<file path="src/rtl/i2c_segment_target_if.sv">
// rtl/i2c_segment_target_if.sv - I2C pin bundle between bus master side and segment target
interface i2c_segment_target_if;
    logic scl_i;
    logic sda_i;
    logic sda_oe;

    modport master (output scl_i, output sda_i, input sda_oe);
    modport slave  (input scl_i, input sda_i, output sda_oe);
endinterface

</file>
<file path="src/rtl/i2c_segment_target.sv">
// rtl/i2c_segment_target.sv - I2C target with DATA/CTRL/BLINK registers driving a 7-segment display
module i2c_segment_target #(
    parameter logic [6:0] ADDR        = 7'h3C,
    parameter int         BLINK_PRE_W = 16
) (
    input  logic                  clk,
    input  logic                  rst,
    i2c_segment_target_if.slave   bus,
    output logic [7:0]            seg,
    output logic                  busy
);

    typedef enum logic [3:0] {
        S_IDLE, S_ADDR, S_ADDR_ACK, S_PTR, S_PTR_ACK,
        S_WDATA, S_WDATA_ACK, S_RDATA, S_RDATA_ACK, S_IGNORE
    } state_t;

    state_t     state, state_n;
    logic [2:0] scl_sync, sda_sync;
    logic [3:0] bit_cnt, cnt_n;
    logic [7:0] rx_sr, rx_n;
    logic [7:0] tx_sr, tx_n;
    logic [1:0] ptr, ptr_n;
    logic       sda_oe_q, oe_n;
    logic       busy_q, busy_n;
    logic       wr_en;
    logic [7:0] data_reg, ctrl_reg, blink_reg, rd_data;

    logic [BLINK_PRE_W-1:0] pre_cnt;
    logic [7:0]             half_cnt;
    logic                   phase_on;
    logic                   blink_clr;
    logic [7:0]             disp;

    // [1] is the synchronized level, [2] the previous one for edge detection
    always_ff @(posedge clk) begin
        if (rst) begin
            scl_sync <= 3'b111;
            sda_sync <= 3'b111;
        end else begin
            scl_sync <= {scl_sync[1:0], bus.scl_i};
            sda_sync <= {sda_sync[1:0], bus.sda_i};
        end
    end

    wire scl_rise  =  scl_sync[1] & ~scl_sync[2];
    wire scl_fall  = ~scl_sync[1] &  scl_sync[2];
    wire start_det =  scl_sync[1] &  scl_sync[2] & ~sda_sync[1] &  sda_sync[2];
    wire stop_det  =  scl_sync[1] &  scl_sync[2] &  sda_sync[1] & ~sda_sync[2];
    wire sda_bit   =  sda_sync[1];

    always_comb begin
        case (ptr)
            2'd0:    rd_data = data_reg;
            2'd1:    rd_data = ctrl_reg;
            2'd2:    rd_data = blink_reg;
            default: rd_data = 8'h00;
        endcase
    end

    always_ff @(posedge clk) begin
        if (rst) begin
            state    <= S_IDLE;
            bit_cnt  <= 4'd0;
            rx_sr    <= 8'h00;
            tx_sr    <= 8'h00;
            ptr      <= 2'd0;
            sda_oe_q <= 1'b0;
            busy_q   <= 1'b0;
        end else begin
            state    <= state_n;
            bit_cnt  <= cnt_n;
            rx_sr    <= rx_n;
            tx_sr    <= tx_n;
            ptr      <= ptr_n;
            sda_oe_q <= oe_n;
            busy_q   <= busy_n;
        end
    end

    always_comb begin
        state_n = state;
        cnt_n   = bit_cnt;
        rx_n    = rx_sr;
        tx_n    = tx_sr;
        ptr_n   = ptr;
        oe_n    = sda_oe_q;
        busy_n  = busy_q;
        wr_en   = 1'b0;
        if (start_det) begin
            state_n = S_ADDR;
            cnt_n   = 4'd0;
            oe_n    = 1'b0;
            busy_n  = 1'b0;
        end else if (stop_det) begin
            state_n = S_IDLE;
            oe_n    = 1'b0;
            busy_n  = 1'b0;
        end else begin
            case (state)
                S_ADDR, S_PTR, S_WDATA: begin
                    if (scl_rise && bit_cnt != 4'd8) begin
                        rx_n  = {rx_sr[6:0], sda_bit};
                        cnt_n = bit_cnt + 4'd1;
                    end else if (scl_fall && bit_cnt == 4'd8) begin
                        // This fall ends bit 8: commit and start the ACK together
                        cnt_n = 4'd0;
                        if (state == S_ADDR) begin
                            if (rx_sr[7:1] == ADDR) begin
                                state_n = S_ADDR_ACK;
                                oe_n    = 1'b1;
                                busy_n  = 1'b1;
                            end else begin
                                state_n = S_IGNORE;
                            end
                        end else if (state == S_PTR) begin
                            ptr_n   = rx_sr[1:0];
                            state_n = S_PTR_ACK;
                            oe_n    = 1'b1;
                        end else begin
                            wr_en   = 1'b1;
                            ptr_n   = ptr + 2'd1;
                            state_n = S_WDATA_ACK;
                            oe_n    = 1'b1;
                        end
                    end
                end
                S_ADDR_ACK: begin
                    if (scl_fall) begin
                        if (rx_sr[0]) begin
                            state_n = S_RDATA;
                            tx_n    = {rd_data[6:0], 1'b0};
                            oe_n    = ~rd_data[7];
                        end else begin
                            state_n = S_PTR;
                            oe_n    = 1'b0;
                        end
                    end
                end
                S_PTR_ACK, S_WDATA_ACK: begin
                    if (scl_fall) begin
                        state_n = S_WDATA;
                        oe_n    = 1'b0;
                    end
                end
                S_RDATA: begin
                    if (scl_rise) begin
                        cnt_n = bit_cnt + 4'd1;
                    end else if (scl_fall) begin
                        if (bit_cnt == 4'd8) begin
                            oe_n    = 1'b0;
                            ptr_n   = ptr + 2'd1;
                            cnt_n   = 4'd0;
                            state_n = S_RDATA_ACK;
                        end else begin
                            oe_n = ~tx_sr[7];
                            tx_n = {tx_sr[6:0], 1'b0};
                        end
                    end
                end
                S_RDATA_ACK: begin
                    if (scl_rise && sda_bit) begin
                        state_n = S_IDLE;
                        busy_n  = 1'b0;
                    end else if (scl_fall) begin
                        state_n = S_RDATA;
                        tx_n    = {rd_data[6:0], 1'b0};
                        oe_n    = ~rd_data[7];
                        cnt_n   = 4'd0;
                    end
                end
                default: begin
                end
            endcase
        end
    end

    always_ff @(posedge clk) begin
        if (rst) begin
            data_reg  <= 8'h00;
            ctrl_reg  <= 8'h05;
            blink_reg <= 8'h00;
        end else if (wr_en) begin
            case (ptr)
                2'd0:    data_reg  <= rx_sr;
                2'd1:    ctrl_reg  <= rx_sr;
                2'd2:    blink_reg <= rx_sr;
                default: begin
                end
            endcase
        end
    end

    assign blink_clr = wr_en && (ptr == 2'd1 || ptr == 2'd2);

    // Half period = 2^BLINK_PRE_W prescaler wraps times (BLINK+1)
    always_ff @(posedge clk) begin
        if (rst || blink_clr) begin
            pre_cnt  <= '0;
            half_cnt <= 8'd0;
            phase_on <= 1'b1;
        end else begin
            pre_cnt <= pre_cnt + BLINK_PRE_W'(1);
            if (&pre_cnt) begin
                if (half_cnt == blink_reg) begin
                    half_cnt <= 8'd0;
                    phase_on <= ~phase_on;
                end else begin
                    half_cnt <= half_cnt + 8'd1;
                end
            end
        end
    end

    function automatic logic [6:0] hex7(input logic [3:0] v);
        case (v)
            4'h0: hex7 = 7'h3F;  4'h1: hex7 = 7'h06;  4'h2: hex7 = 7'h5B;  4'h3: hex7 = 7'h4F;
            4'h4: hex7 = 7'h66;  4'h5: hex7 = 7'h6D;  4'h6: hex7 = 7'h7D;  4'h7: hex7 = 7'h07;
            4'h8: hex7 = 7'h7F;  4'h9: hex7 = 7'h6F;  4'hA: hex7 = 7'h77;  4'hB: hex7 = 7'h7C;
            4'hC: hex7 = 7'h39;  4'hD: hex7 = 7'h5E;  4'hE: hex7 = 7'h79;  default: hex7 = 7'h71;
        endcase
    endfunction

    always_comb begin
        disp = ctrl_reg[0] ? {data_reg[7], hex7(data_reg[3:0])} : data_reg;
        if (!ctrl_reg[2] || (ctrl_reg[1] && !phase_on)) begin
            disp = 8'h00;
        end
    end

    always_ff @(posedge clk) begin
        if (rst) begin
            seg <= 8'h00;
        end else begin
            seg <= disp;
        end
    end

    assign bus.sda_oe = sda_oe_q;
    assign busy       = busy_q;

endmodule

</file>
<file path="src/flat_wrapper.sv">
// flat-port wrapper written by rule: the top's interface ports become plain ports
module i2c_segment_target_flat 
#(
    parameter logic [6:0] ADDR        = 7'h3C,
    parameter int         BLINK_PRE_W = 16
)
  (clk, rst, seg, busy, bus_scl_i, bus_sda_i, bus_sda_oe);
  i2c_segment_target_if bus_i ();
  input  logic clk;
  input  logic rst;
  output logic [7:0] seg;
  output logic busy;
  input wire logic [$bits(bus_i.scl_i)-1:0] bus_scl_i;
  input wire logic [$bits(bus_i.sda_i)-1:0] bus_sda_i;
  output wire logic [$bits(bus_i.sda_oe)-1:0] bus_sda_oe;
  assign bus_i.scl_i = bus_scl_i;
  assign bus_i.sda_i = bus_sda_i;
  assign bus_sda_oe = bus_i.sda_oe;
  i2c_segment_target #(.ADDR(ADDR), .BLINK_PRE_W(BLINK_PRE_W)) u_core (.clk(clk), .rst(rst), .bus(bus_i), .seg(seg), .busy(busy));
endmodule
</file>
<file path="config.mk">
export PLATFORM = asap7
export DESIGN_NAME = i2c_segment_target_flat
export DESIGN_NICKNAME = d
export VERILOG_FILES = /design/src/rtl/i2c_segment_target_if.sv /design/src/rtl/i2c_segment_target.sv /design/src/flat_wrapper.sv
export SDC_FILE = /design/constraint.sdc
export NUM_CORES = 1
export LEC_CHECK = 0
export BUFFER_PORTS_ARGS = -buffer_cell BUFx2_ASAP7_75t_R
export CORE_MARGIN = 1
export CORE_UTILIZATION = 34
export CORNER = BC
export CTS_CLUSTER_DIAMETER = 50
export DETAILED_ROUTE_END_ITERATION = 16
export GPL_ROUTABILITY_DRIVEN = 0
export SLEW_MARGIN = 20
export SYNTH_ARGS = -nofsm -noshare
export SYNTH_HDL_FRONTEND = slang
export SYNTH_SLANG_ARGS = --single-unit
</file>
<file path="constraint.sdc">
# times in ps, capacitances in fF
create_clock -name clk -period 460 [get_ports clk]
set_input_delay 46 -clock clk [delete_from_list [all_inputs] [get_ports clk]]
set_output_delay 46 -clock clk [all_outputs]
set_load 2 [all_outputs]
</file>
<file path="asap7_excerpts/config.mk">
# Excerpt of asap7/config.mk
# A value set with ?= is a default, which the design's own settings replace.
export DONT_USE_CELLS          = *x1p*_ASAP7* *xp*_ASAP7*
export DONT_USE_CELLS          += SDF* ICG*
export MIN_ROUTING_LAYER       ?= M2
export MIN_CLK_ROUTING_LAYER   ?= M4
export MAX_ROUTING_LAYER       ?= M7
</file>
<file path="asap7_excerpts/tech.lef">
# Excerpt of asap7/lef/asap7_tech_1x_201209.lef
LAYER M2
  TYPE ROUTING ;
  DIRECTION HORIZONTAL ;
  WIDTH 0.018 ;
  PITCH 0.045 0.036 ;
END M2
LAYER M3
  TYPE ROUTING ;
  DIRECTION VERTICAL ;
  PITCH 0.036 ;
  WIDTH 0.018 ;
END M3
LAYER M4
  TYPE ROUTING ;
  DIRECTION HORIZONTAL ;
  PITCH 0.048 ;
  WIDTH 0.024 ;
END M4
LAYER M5
  TYPE ROUTING ;
  DIRECTION VERTICAL ;
  PITCH 0.048 ;
  WIDTH 0.024 ;
END M5
LAYER M6
  TYPE ROUTING ;
  DIRECTION HORIZONTAL ;
  PITCH 0.064 ;
  WIDTH 0.032 ;
END M6
LAYER M7
  TYPE ROUTING ;
  DIRECTION VERTICAL ;
  PITCH 0.064 ;
  WIDTH 0.032 ;
  TYPE ROUTING ;
  DIRECTION VERTICAL ;
END M7
# Excerpt of asap7/lef/asap7sc7p5t_28_R_1x_220121a.lef
SITE asap7sc7p5t
  CLASS CORE ;
  SIZE 0.054 BY 0.270 ;
END asap7sc7p5t
</file>
<file path="asap7_excerpts/setRC.tcl">
# Excerpt of asap7/setRC.tcl
# kohm/um and fF/um, for estimates until the routed wires are extracted.
set_layer_rc -layer M2 -resistance 4.62311E-02 -capacitance 1.84542E-01
set_layer_rc -layer M3 -resistance 3.63251E-02 -capacitance 1.53955E-01
set_layer_rc -layer M4 -resistance 2.03083E-02 -capacitance 1.89434E-01
set_layer_rc -layer M5 -resistance 1.93005E-02 -capacitance 1.71593E-01
set_layer_rc -layer M6 -resistance 1.18619E-02 -capacitance 1.76146E-01
set_layer_rc -layer M7 -resistance 1.25311E-02 -capacitance 1.47030E-01
set_wire_rc -signal -resistance 3.23151E-02 -capacitance 1.73323E-01
set_wire_rc -clock -resistance 5.13971E-02 -capacitance 1.44549E-01
</file>
<file path="asap7_excerpts/cells.lib">
/* Excerpt of the cell library that the flow read, with its values unchanged. Cells: for some kinds
   of gate, the type with the most total area after synthesis. Some cells of the worst setup path
   after synthesis are included. Some of that path's arcs have their delay table, with only the
   index points near the path's slews and loads. Where several tables fit an arc's edges, the
   slowest sets its delay; tables that set no delay on this path are left out. Further tables are
   examples, with their first few index points only. All files have the units and conditions of the
   first. Other cells, attributes and tables are omitted. */
/* asap7/lib/NLDM/asap7sc7p5t_AO_RVT_FF_nldm_211120.lib.gz */
library (asap7sc7p5t_AO_RVT_FF_nldm_211120) {
  delay_model : table_lookup;
  capacitive_load_unit (1,ff);
  leakage_power_unit : "1pW";
  time_unit : "1ps";
  voltage_unit : "1V";
  nom_temperature : 0;
  nom_voltage : 0.77;
  operating_conditions (PVT_0P77V_0C) {
    process : 1;
    temperature : 0;
    voltage : 0.77;
  }
  lu_table_template (delay_template_7x7_x1) {
    variable_1 : input_net_transition;
    variable_2 : total_output_net_capacitance;
  }
  cell (AO211x2_ASAP7_75t_R) {
    area : 0.23328;
    pin (Y) {
      direction : output;
      function : "(A1 * A2) + (B) + (C)";
      timing () {
        related_pin : "A2";
        timing_sense : positive_unate;
        timing_type : combinational;
        cell_rise (delay_template_7x7_x1) {
          index_1 ("10, 20, 40");
          index_2 ("2.88, 5.76, 11.52, 23.04");
          values ( \
            "23.9385, 28.5103, 36.6463, 52.1224", \
            "25.8262, 30.3513, 38.5315, 53.9858", \
            "29.1402, 33.7711, 41.9477, 57.4455" \
          );
        }
      }
    }
    pin (A1) {
      direction : input;
      capacitance : 0.99904;
    }
    pin (A2) {
      direction : input;
      capacitance : 0.946684;
    }
    pin (B) {
      direction : input;
      capacitance : 0.903784;
    }
    pin (C) {
      direction : input;
      capacitance : 0.944065;
    }
  }
}
/* asap7/lib/NLDM/asap7sc7p5t_INVBUF_RVT_FF_nldm_220122.lib.gz */
library (asap7sc7p5t_INVBUF_RVT_FF_nldm_211120) {
  lu_table_template (delay_template_7x7_x1) {
    variable_1 : input_net_transition;
    variable_2 : total_output_net_capacitance;
  }
  cell (BUFx6f_ASAP7_75t_R) {
    area : 0.1458;
    pin (Y) {
      direction : output;
      function : "A";
      timing () {
        related_pin : "A";
        timing_sense : positive_unate;
        timing_type : combinational;
        cell_fall (delay_template_7x7_x1) {
          index_1 ("5, 10");
          index_2 ("5.76, 11.52");
          values ( \
            "13.293, 16.0337", \
            "14.9841, 17.745" \
          );
        }
      }
    }
    pin (A) {
      direction : input;
      capacitance : 1.33316;
    }
  }
  cell (INVx2_ASAP7_75t_R) {
    area : 0.05832;
    pin (Y) {
      direction : output;
      function : "!A";
      timing () {
        related_pin : "A";
        timing_sense : negative_unate;
        timing_type : combinational;
        cell_rise (delay_template_7x7_x1) {
          index_1 ("20, 40, 80");
          index_2 ("2.88, 5.76");
          values ( \
            "11.2629, 15.8389", \
            "14.9511, 21.1601", \
            "20.1642, 28.4331" \
          );
        }
      }
    }
    pin (A) {
      direction : input;
      capacitance : 1.32045;
    }
  }
}
/* asap7/lib/NLDM/asap7sc7p5t_OA_RVT_FF_nldm_211120.lib.gz */
library (asap7sc7p5t_OA_RVT_FF_nldm_211120) {
  lu_table_template (delay_template_7x7_x1) {
    variable_1 : input_net_transition;
    variable_2 : total_output_net_capacitance;
  }
  cell (OA211x2_ASAP7_75t_R) {
    area : 0.11664;
    leakage_power () {
      value : 109.87;
    }
    pin (Y) {
      direction : output;
      function : "(A1 * B * C) + (A2 * B * C)";
      timing () {
        related_pin : "C";
        timing_sense : positive_unate;
        timing_type : combinational;
        when : "(A1 * A2 * B)";
        cell_fall (delay_template_7x7_x1) {
          index_1 ("5, 10");
          index_2 ("1.44, 2.88");
          values ( \
            "27.1437, 30.0481", \
            "28.6706, 31.5883" \
          );
        }
      }
    }
    pin (A1) {
      direction : input;
      capacitance : 0.541166;
    }
    pin (A2) {
      direction : input;
      capacitance : 0.570419;
    }
    pin (B) {
      direction : input;
      capacitance : 0.437017;
    }
    pin (C) {
      direction : input;
      capacitance : 0.447261;
    }
  }
}
/* asap7/lib/NLDM/asap7sc7p5t_SIMPLE_RVT_FF_nldm_211120.lib.gz */
library (asap7sc7p5t_SIMPLE_RVT_FF_nldm_250407) {
  lu_table_template (delay_template_7x7) {
    variable_1 : input_net_transition;
    variable_2 : total_output_net_capacitance;
  }
  cell (AND5x2_ASAP7_75t_R) {
    area : 0.2916;
    pin (Y) {
      direction : output;
      function : "(A * B * C * D * E)";
      timing () {
        related_pin : "E";
        timing_sense : positive_unate;
        timing_type : combinational;
        cell_rise (delay_template_7x7) {
          index_1 ("5, 10, 20");
          index_2 ("5.76, 11.52");
          values ( \
            "35.9003, 44.987", \
            "36.7176, 45.8078", \
            "37.9501, 47.04" \
          );
        }
      }
    }
    pin (A) {
      direction : input;
      capacitance : 1.08663;
    }
    pin (B) {
      direction : input;
      capacitance : 1.0386;
    }
    pin (C) {
      direction : input;
      capacitance : 1.07039;
    }
    pin (D) {
      direction : input;
      capacitance : 1.03709;
    }
    pin (E) {
      direction : input;
      capacitance : 1.02537;
    }
  }
  cell (NAND2x1_ASAP7_75t_R) {
    area : 0.08748;
    cell_leakage_power : 73.0228;
    leakage_power () {
      value : 73.0228;
    }
    pin (Y) {
      direction : output;
      function : "(!A) + (!B)";
    }
    pin (A) {
      direction : input;
      capacitance : 1.07898;
    }
    pin (B) {
      direction : input;
      capacitance : 1.08055;
    }
  }
  cell (OR4x1_ASAP7_75t_R) {
    area : 0.10206;
    pin (Y) {
      direction : output;
      function : "(A) + (B) + (C) + (D)";
      timing () {
        related_pin : "D";
        timing_sense : positive_unate;
        timing_type : combinational;
        cell_fall (delay_template_7x7) {
          index_1 ("10, 20");
          index_2 ("0.72, 1.44");
          values ( \
            "26.2724, 29.148", \
            "27.7786, 30.6621" \
          );
        }
      }
    }
    pin (A) {
      direction : input;
      capacitance : 0.65693;
    }
    pin (B) {
      direction : input;
      capacitance : 0.613645;
    }
    pin (C) {
      direction : input;
      capacitance : 0.612334;
    }
    pin (D) {
      direction : input;
      capacitance : 0.630443;
    }
  }
}
/* asap7/lib/NLDM/asap7sc7p5t_SEQ_RVT_FF_nldm_220123.lib */
library (asap7sc7p5t_SEQ_RVT_FF_nldm_220123) {
  lu_table_template (delay_template_7x7) {
    variable_1 : input_net_transition;
    variable_2 : total_output_net_capacitance;
  }
  power_lut_template (passive_power_template_7x1) {
    variable_1 : input_transition_time;
  }
  cell (DFFHQNx1_ASAP7_75t_R) {
    area : 0.2916;
    leakage_power () {
      value : 150.698;
    }
    pin (QN) {
      direction : output;
      function : "IQN";
      timing () {
        related_pin : "CLK";
        timing_sense : non_unate;
        timing_type : rising_edge;
        cell_fall (delay_template_7x7) {
          index_1 ("5, 10");
          index_2 ("2.88, 5.76");
          values ( \
            "41.5655, 50.4255", \
            "43.095, 51.954" \
          );
        }
      }
    }
    pin (CLK) {
      direction : input;
      capacitance : 0.52201;
      internal_power () {
        when : "(!D * !QN)";
        fall_power (passive_power_template_7x1) {
          index_1 ("5, 10, 20");
          values ( \
            "0.729938, 0.724046, 0.718802" \
          );
        }
      }
    }
    pin (D) {
      direction : input;
      capacitance : 0.62135;
    }
    ff (IQN,IQNN) {
      clocked_on : "CLK";
      next_state : "!D";
    }
  }
}
</file>
==> After elaboration in Yosys (flattened, before gate mapping) <==
Memory sizes are Yosys's and may differ from the RTL's. A register that Yosys moved wholly into a read port is not among the register bits.
Cells that the tools add are included.
{ "word_totals": {"register_bits": 91, "mem_bits_ro": 112, "inputBits": 4, "out_inout_bits": 10, "word_cells": 185, "memories": 1} }
{ "mem_list": {"columns": ["name", "depth", "width", "read_ports", "rd_ports_with_merged_regs", "wr", "line_no", "source"], "rows": [
  ["(name not given)", 16, 7, 1, 1, 0, "i2c_segment_target.sv:216", "case (v)"]
]} }
{ "op_classes": {"n_addsub": 4, "eq_ne": 42, "muxes": 70, "bitwise": 16, "n_reduce_logical": 35} }
{ "op_table": {"columns": ["operator", "n"], "rows": [
  ["2-to-1 mux 4 bit", 20],
  ["2-to-1 mux 8 bit", 8],
  ["case mux 8 bit (3 select lines)", 2],
  ["AND reduction 9 bit", 3],
  ["2-to-1 mux 1 bit", 25],
  ["inequality test 2 x 1 -> 1 bit, second input constant", 10],
  ["inequality test 4 x 1 -> 1 bit, second input constant", 5],
  ["case mux 4 bit (5 select lines)", 1],
  ["AND reduction 10 bit", 2],
  ["AND reduction 17 bit", 1],
  ["adder 16 x 1 -> 16 bit, second input constant", 1],
  ["== test 4 x 3 -> 1 bit, second input constant", 4],
  ["2-to-1 mux 2 bit", 8],
  ["AND reduction 16 bit", 1],
  ["inequality test 3 x 1 -> 1 bit, second input constant", 4],
  ["case mux 4 bit (3 select lines)", 1],
  ["inequality test 2 bit, second input constant", 5],
  ["NOT 1 bit", 9],
  ["adder 8 x 1 -> 8 bit, second input constant", 1],
  ["== test 4 x 2 -> 1 bit, second input constant", 2],
  ["== test 4 bit, second input constant", 2],
  ["== test 8 bit", 1],
  ["inequality test 4 bit, second input constant", 2],
  ["bitwise AND 1 bit", 7],
  ["other kinds (28)", 42]
]} }

==> Depth between registers and ports, before layout <==
{ "depth": {"ltp_word": 11, "ltp_mapped": 9, "mapped_depth_nobuf": 7} }

==> Least setup slack after synthesis <==
No wires, ideal clock.
{ "synth_timing": {"path_kind": "flip-flop to flip-flop", "from": "reg u_core.scl_sync[2]", "to": "reg (tool-made name)", "arrival_ps": 238.6, "setup_slack_ps": 211.3, "stages_incl_launch_ff": 9, "n_path_buf": 1, "period_less_slack_ps": 248.7, "cell_sequence": "DFFHQNx1 > INVx2 > AND5x2 > AND5x2 > AO211x2 > INVx3 > BUFx6f > OR4x1 > OA211x2"} }
{ "synth_rtl": {"columns": ["item", "line_no", "source"], "rows": [
  ["start, declared", "i2c_segment_target.sv:19", "logic [2:0] scl_sync, sda_sync;"],
  ["start signal, assigned", "i2c_segment_target.sv:41", "scl_sync <= {scl_sync[1:0], bus.scl_i};"]
]} }

==> Final worst setup path <==
{ "layout_timing": {"from": "reg u_core.state[3]", "to": "reg u_core.half_cnt[7]"} }
{ "layout_between": {"elab_chain_cells": 10, "elab_cells_between_ends": 13, "cone_classes": "eq/ne: 3; mux: 7; reduce/logical: 3"} }
{ "layout_lines": {"columns": ["item", "line_no", "source"], "rows": [
  ["start, declared", "i2c_segment_target.sv:18", "state_t state, state_n;"],
  ["start signal, assigned", "i2c_segment_target.sv:71", "state <= state_n;"],
  ["== test 4 x 2 -> 1 bit", "i2c_segment_target.sv:100, i2c_segment_target.sv:116", null],
  ["2-to-1 mux 1 bit", "i2c_segment_target.sv:116", "end else if (state == S_PTR) begin"],
  ["2-to-1 mux 1 bit", "i2c_segment_target.sv:108", "if (state == S_ADDR) begin"],
  ["2-to-1 mux 1 bit", "i2c_segment_target.sv:105", "end else if (scl_fall && bit_cnt == 4'd8) begin"],
  ["2-to-1 mux 1 bit", "i2c_segment_target.sv:102", "if (scl_rise && bit_cnt != 4'd8) begin"],
  ["2-to-1 mux 1 bit (*)", "i2c_segment_target.sv:100", "case (state)"],
  ["2-to-1 mux 1 bit (*)", "i2c_segment_target.sv:95", "end else if (stop_det) begin"],
  ["2-to-1 mux 1 bit (*)", "i2c_segment_target.sv:90", "if (start_det) begin"],
  ["logical AND 1 bit (*)", "i2c_segment_target.sv:194", "assign blink_clr = wr_en && (ptr == 2'd1 || ptr == 2'd2);"],
  ["logical OR 1 bit (*)", "i2c_segment_target.sv:198", "if (rst || blink_clr) begin"],
  ["end signal, assigned", "i2c_segment_target.sv:209", "half_cnt <= half_cnt + 8'd1;"],
  ["end, declared", "i2c_segment_target.sv:30", "logic [7:0] half_cnt;"]
]} }
Mark *: on every way between the ends. The rest lies on a longest branch, timed or not.
A chain may end at the register's enable or synchronous reset.

==> Use of the excerpt's cells after synthesis <==
{ "synth_cell_usage": {"columns": ["cell", "n", "total_area_um2"], "rows": [
  ["DFFHQNx1", 97, 28.285],
  ["NAND2x1", 98, 8.573],
  ["OA211x2", 46, 5.365],
  ["OR4x1", 18, 1.837],
  ["AO211x2", 4, 0.933],
  ["AND5x2", 2, 0.583],
  ["BUFx6f", 2, 0.292],
  ["INVx2", 4, 0.233],
  ["types not in the excerpt (32)", 296, 27.323],
  ["total", 567, 73.425]
]} }

==> Worst setup path after synthesis, arc by arc <==
No wires, ideal clock.
{ "synth_launch": {"path_kind": "flip-flop to flip-flop", "launch_clk_at_ps": 0.0} }
{ "synth_arcs": {"columns": ["cell", "arc", "edge_in_out", "input_transition_ps", "fanout", "load_cap_fF", "cell_delay_ps", "out_arrival_ps"], "rows": [
  ["DFFHQNx1", "CLK -> QN", "rise -> fall", 0.0, 7, 4.92, 46.3, 46.3],
  ["INVx2", "A -> Y", "fall -> rise", 34.3, 7, 4.88, 17.9, 64.2],
  ["AND5x2", "C -> Y", "rise -> rise", 22.3, 4, 3.48, 33.9, 98.1],
  ["AND5x2", "E -> Y", "rise -> rise", 18.4, 4, 3.75, 34.6, 132.7],
  ["AO211x2", "A2 -> Y", "rise -> rise", 18.9, 8, 6.61, 31.4, 164.0],
  ["INVx3", "A -> Y", "rise -> fall", 24.5, 2, 1.96, 7.2, 171.3],
  ["BUFx6f", "A -> Y", "fall -> fall", 8.7, 10, 7.97, 15.6, 186.9],
  ["OR4x1", "D -> Y", "fall -> fall", 10.2, 1, 0.44, 25.2, 212.0],
  ["OA211x2", "C -> Y", "fall -> fall", 8.6, 1, 0.62, 26.6, 238.6]
]} }
{ "synth_path_end": {"arrival_ps": 238.6, "required_time_ps": 449.9, "setup_slack_ps": 211.3} }

==> results.md <==
- Core ar.: 213.4 um^2
- Die Ht: 16.70 um
- Wirelength per Cell: 1.961 um
- R2r worst-path depth: 6
- Slew at the pin with the worst max-slew slack: 110.4 ps
- Cell with the largest stage delay on the worst path: OR5x1_ASAP7_75t_R
- Number of hold buffers added after cts: 0
- Number of warnings printed during yosys synthesis: 1
- Cell types with the largest area share after synthesis: DFFHQNx1_ASAP7_75t_R 39%, NAND2x1_ASAP7_75t_R 12%, OA211x2_ASAP7_75t_R 7.3%, AND3x1_ASAP7_75t_R 4.3%, INVx1_ASAP7_75t_R 3.6%
- First drt pass iteration count: 4
- Number of nets in the synthesized netlist: 571
- Total length of routed M3 wires: 662 um
- Buffers from clock root to sink, at most: 2
- Number of vias in the routed layout: 4,806
- FF+latch count, synth: 97
- Post-route total power: 724.3 uW
- Final critical delay including setup and external delays: 335.8 ps
- Global-route wire length before repair: 2144 um
- Detailed placer's ending HPWL: 941.8 um
- Dominant cell by count in the synthesized netlist: NAND2x1_ASAP7_75t_R
- Yosys cell types: 40
- Vias in the first global route: 4,397
- Yosys top cell area share: 38.52%
- Category of the worst setup path capture point: register
- Outcome: finished clean
- Global-route usage over all layers: 5.831%
- Startpoint-to-endpoint class of the critical path: reg -> reg
- Area delta synth->final: 4.249%
- Count of buffers added by post-CTS timing repair for setup: 0
- Die area: 278.7 um^2
- MaxCap Viol Count: 0
- Skew-Pair Late Insertion Delay: 52 ps
- Inserted Clock Buffers: 9
- Number of DRC markers after the initial detailed-route iteration: 179
- Classification of the worst-slack hold path: in -> reg
- Count of H-tree levels built during CTS: 3
- Root Driver: BUFx4_ASAP7_75t_R
- Peak per-stage delay on the critical path: 77 ps
- CP Launch Type: register
- Timing-limited maximum frequency: 2978 MHz
- M4 Wirelength: 78 um
- Total overflow reported by the global router: 0
- Setup repair after global routing missed its margin: false
- Antenna-violating nets left: 0
- Number of ports placed on the die boundary: 14
- Quantity of gates resized following cts: 0
- Min-Delay Path Depth: 2
- Tcrit/Tclk final: 72.99%
- Number of flip-flops in the largest register: 16
- Leakage power total: 49.14 nW
- Routed wire length: 1320 um
- Synth async-reset ratio: 0%
- Maximum fanout along the worst path: 19
- WL M2: 556 um
- Number of clock sinks: 97
- Pwr Density: 9462 mW/mm^2
- Setup violations, final: 0
- Top post-synthesis cells by count: 98 x NAND2x1_ASAP7_75t_R, 97 x DFFHQNx1_ASAP7_75t_R, 60 x INVx1_ASAP7_75t_R
- Max Transition Viols Final: 0
- Data required time of the worst path: 510 ps
- Number of failing hold endpoints at the final stage: 0
- Largest register by flop count: u_core.pre_cnt
- Cell area after synthesis: 73.43 um^2
- Clk slew on worst S/H paths: 22 ps
- Share of final-layout standard cells stronger than drive strength 1: 29.20%
- Die W: 16.70 um
- Layout filler cell count: 975
- Headroom to the max-slew limit: 65.49%
- Sum Neg Setup Slack: 0 ps
- Final clock skew: 4.911 ps
- Antenna diode instance count: 0
- Starting density of the core: 34.41%
- Row cnt: 54
- Area leader, netlist: DFFHQNx1_ASAP7_75t_R
- Total Nets Final: 565
- Cell-by-cell listing of the critical path: INVx2 -> OR4x1 -> OR5x1 -> AND3x1 -> AND2x4 -> AND2x2
- Commonest register cell after synthesis: DFFHQNx1_ASAP7_75t_R
- Maximum vdd ir drop: 2.344 mV
- DR top layer: M5
- CP Data Arrival Time: 386 ps
- Avg Cell Area, Syn: 0.1295 um^2
- Post-detailed-route DRC marker count: 0
- Sequential-to-total area share from yosys stat: 38.52%
- Post-synthesis cell count: 567
- Post-DR vias/cell: 7.141
- TritonCTS clock tree: built
- Maximum number of pins on one net before global-route repair: 26
- Quantity of I/O buffers inserted on ports: 13
## worst max-delay path: cells and delay by family, from the launching register on
| family | cells | cell delay (ps) |
|---|---|---|
| buffers and inverters | 1 | 25 |
| DFF | 1 | 64 |
| and+or+nand+nor | 5 | 236 |
## cell families (layout without fill, tap and decap cells)
family / Yosys count / count (layout) / share of synthesized area (%)
AO/OA/AOI/OAI: 117 / 117 / 19.26
XOR/XNOR: 16 / 16 / 3.495
adder cells (fa/ha/maj): 1 / 1 / 0.1787
buffers and inverters: 96 / 94 / 7.764
flip-flops: 97 / 97 / 38.52
AND/OR/NAND/NOR: 240 / 240 / 30.78
## power by group
| part | switching [mW] | internal, mW |
|---|---|---|
| logic | 0.0916 | 0.0903 |
| registers | 0.0267 | 0.341 |
| clock network | 0.116 | 0.0589 |
## area by class of cell
cell class                      instances  area (um^2)  area share, %
Timing Repair Buffer                   14        1.035          1.352
Clock inverter                          5       0.7144         0.9333
Tap cell                              108        3.149          4.114
Sequential cell                        97        28.29          36.95
Multi-Input combinational cell        374        39.44          51.52
Clock buffer                           10       0.9914          1.295
Inverter                               65        2.931          3.829
## per-stage QoR
stage | util [%] | setup WS (ps) | instance area [um^2] | hold WS, ps | std cells
floorplan | - | 211.3 | 73.42 | 30.38 | 567
global placement | 35.08 | 132.5 | 74.84 | 30.64 | 658
detailed placement | 35.08 | 127.7 | 74.84 | 30.89 | 658
CTS | 35.88 | 128.5 | 76.55 | 5.595 | 673
global route | 35.88 | 115.9 | 76.55 | 3.964 | 673
finish | 35.88 | 124.2 | 76.55 | 6.935 | 673
## routing by layer
layer,GRT usage [%],up-vias
M7,0,-
M5,1.432,0
M4,1.550,28
M2,14.14,2625
M3,11.31,206
M6,0,0
M1,-,1947
## cells in the final DEF (no fill, tap or decap), drive strengths merged
master   netlist  routed
AOI21          7       7
OA21          18      18
OR3           22      22
OA31           4       4
AND3          36      36
OR5            5       5
XOR2          12      12
AO32           2       2
AND5           7       7
MAJ            1       1
NAND2         98      98
AO21          19      19
OAI21          3       3
AND2          19      19
OA211         46      46
AO211          4       4
AOI211         1       1
OR2           16      16
CKINVDC        0       1
INV           65      69
BUF           31      24
OAI22          2       2
AND4           7       7
OR4           20      20
AOI22          1       1
NOR2           6       6
DFFHQN        97      97
NAND3          4       4
XNOR2          4       4
AO221         10      10
## worst paths after layout
| path | start | end | slack [ps] |
|---|---|---|---|
| min | bus_scl_i | u_core.scl_sync[0]$_SDFF_PP1_ | 7 |
| max reg2reg | u_core.state[3]$_SDFFE_PP0P_ | u_core.half_cnt[7]$_SDFFE_PP0P_ | 124 |
| min reg2reg | u_core.sda_sync[0]$_SDFF_PP1_ | u_core.sda_sync[1]$_SDFF_PP1_ | 31 |
| max | u_core.state[3]$_SDFFE_PP0P_ | u_core.half_cnt[7]$_SDFFE_PP0P_ | 124 |
Power figures use the tool's default switching activity.
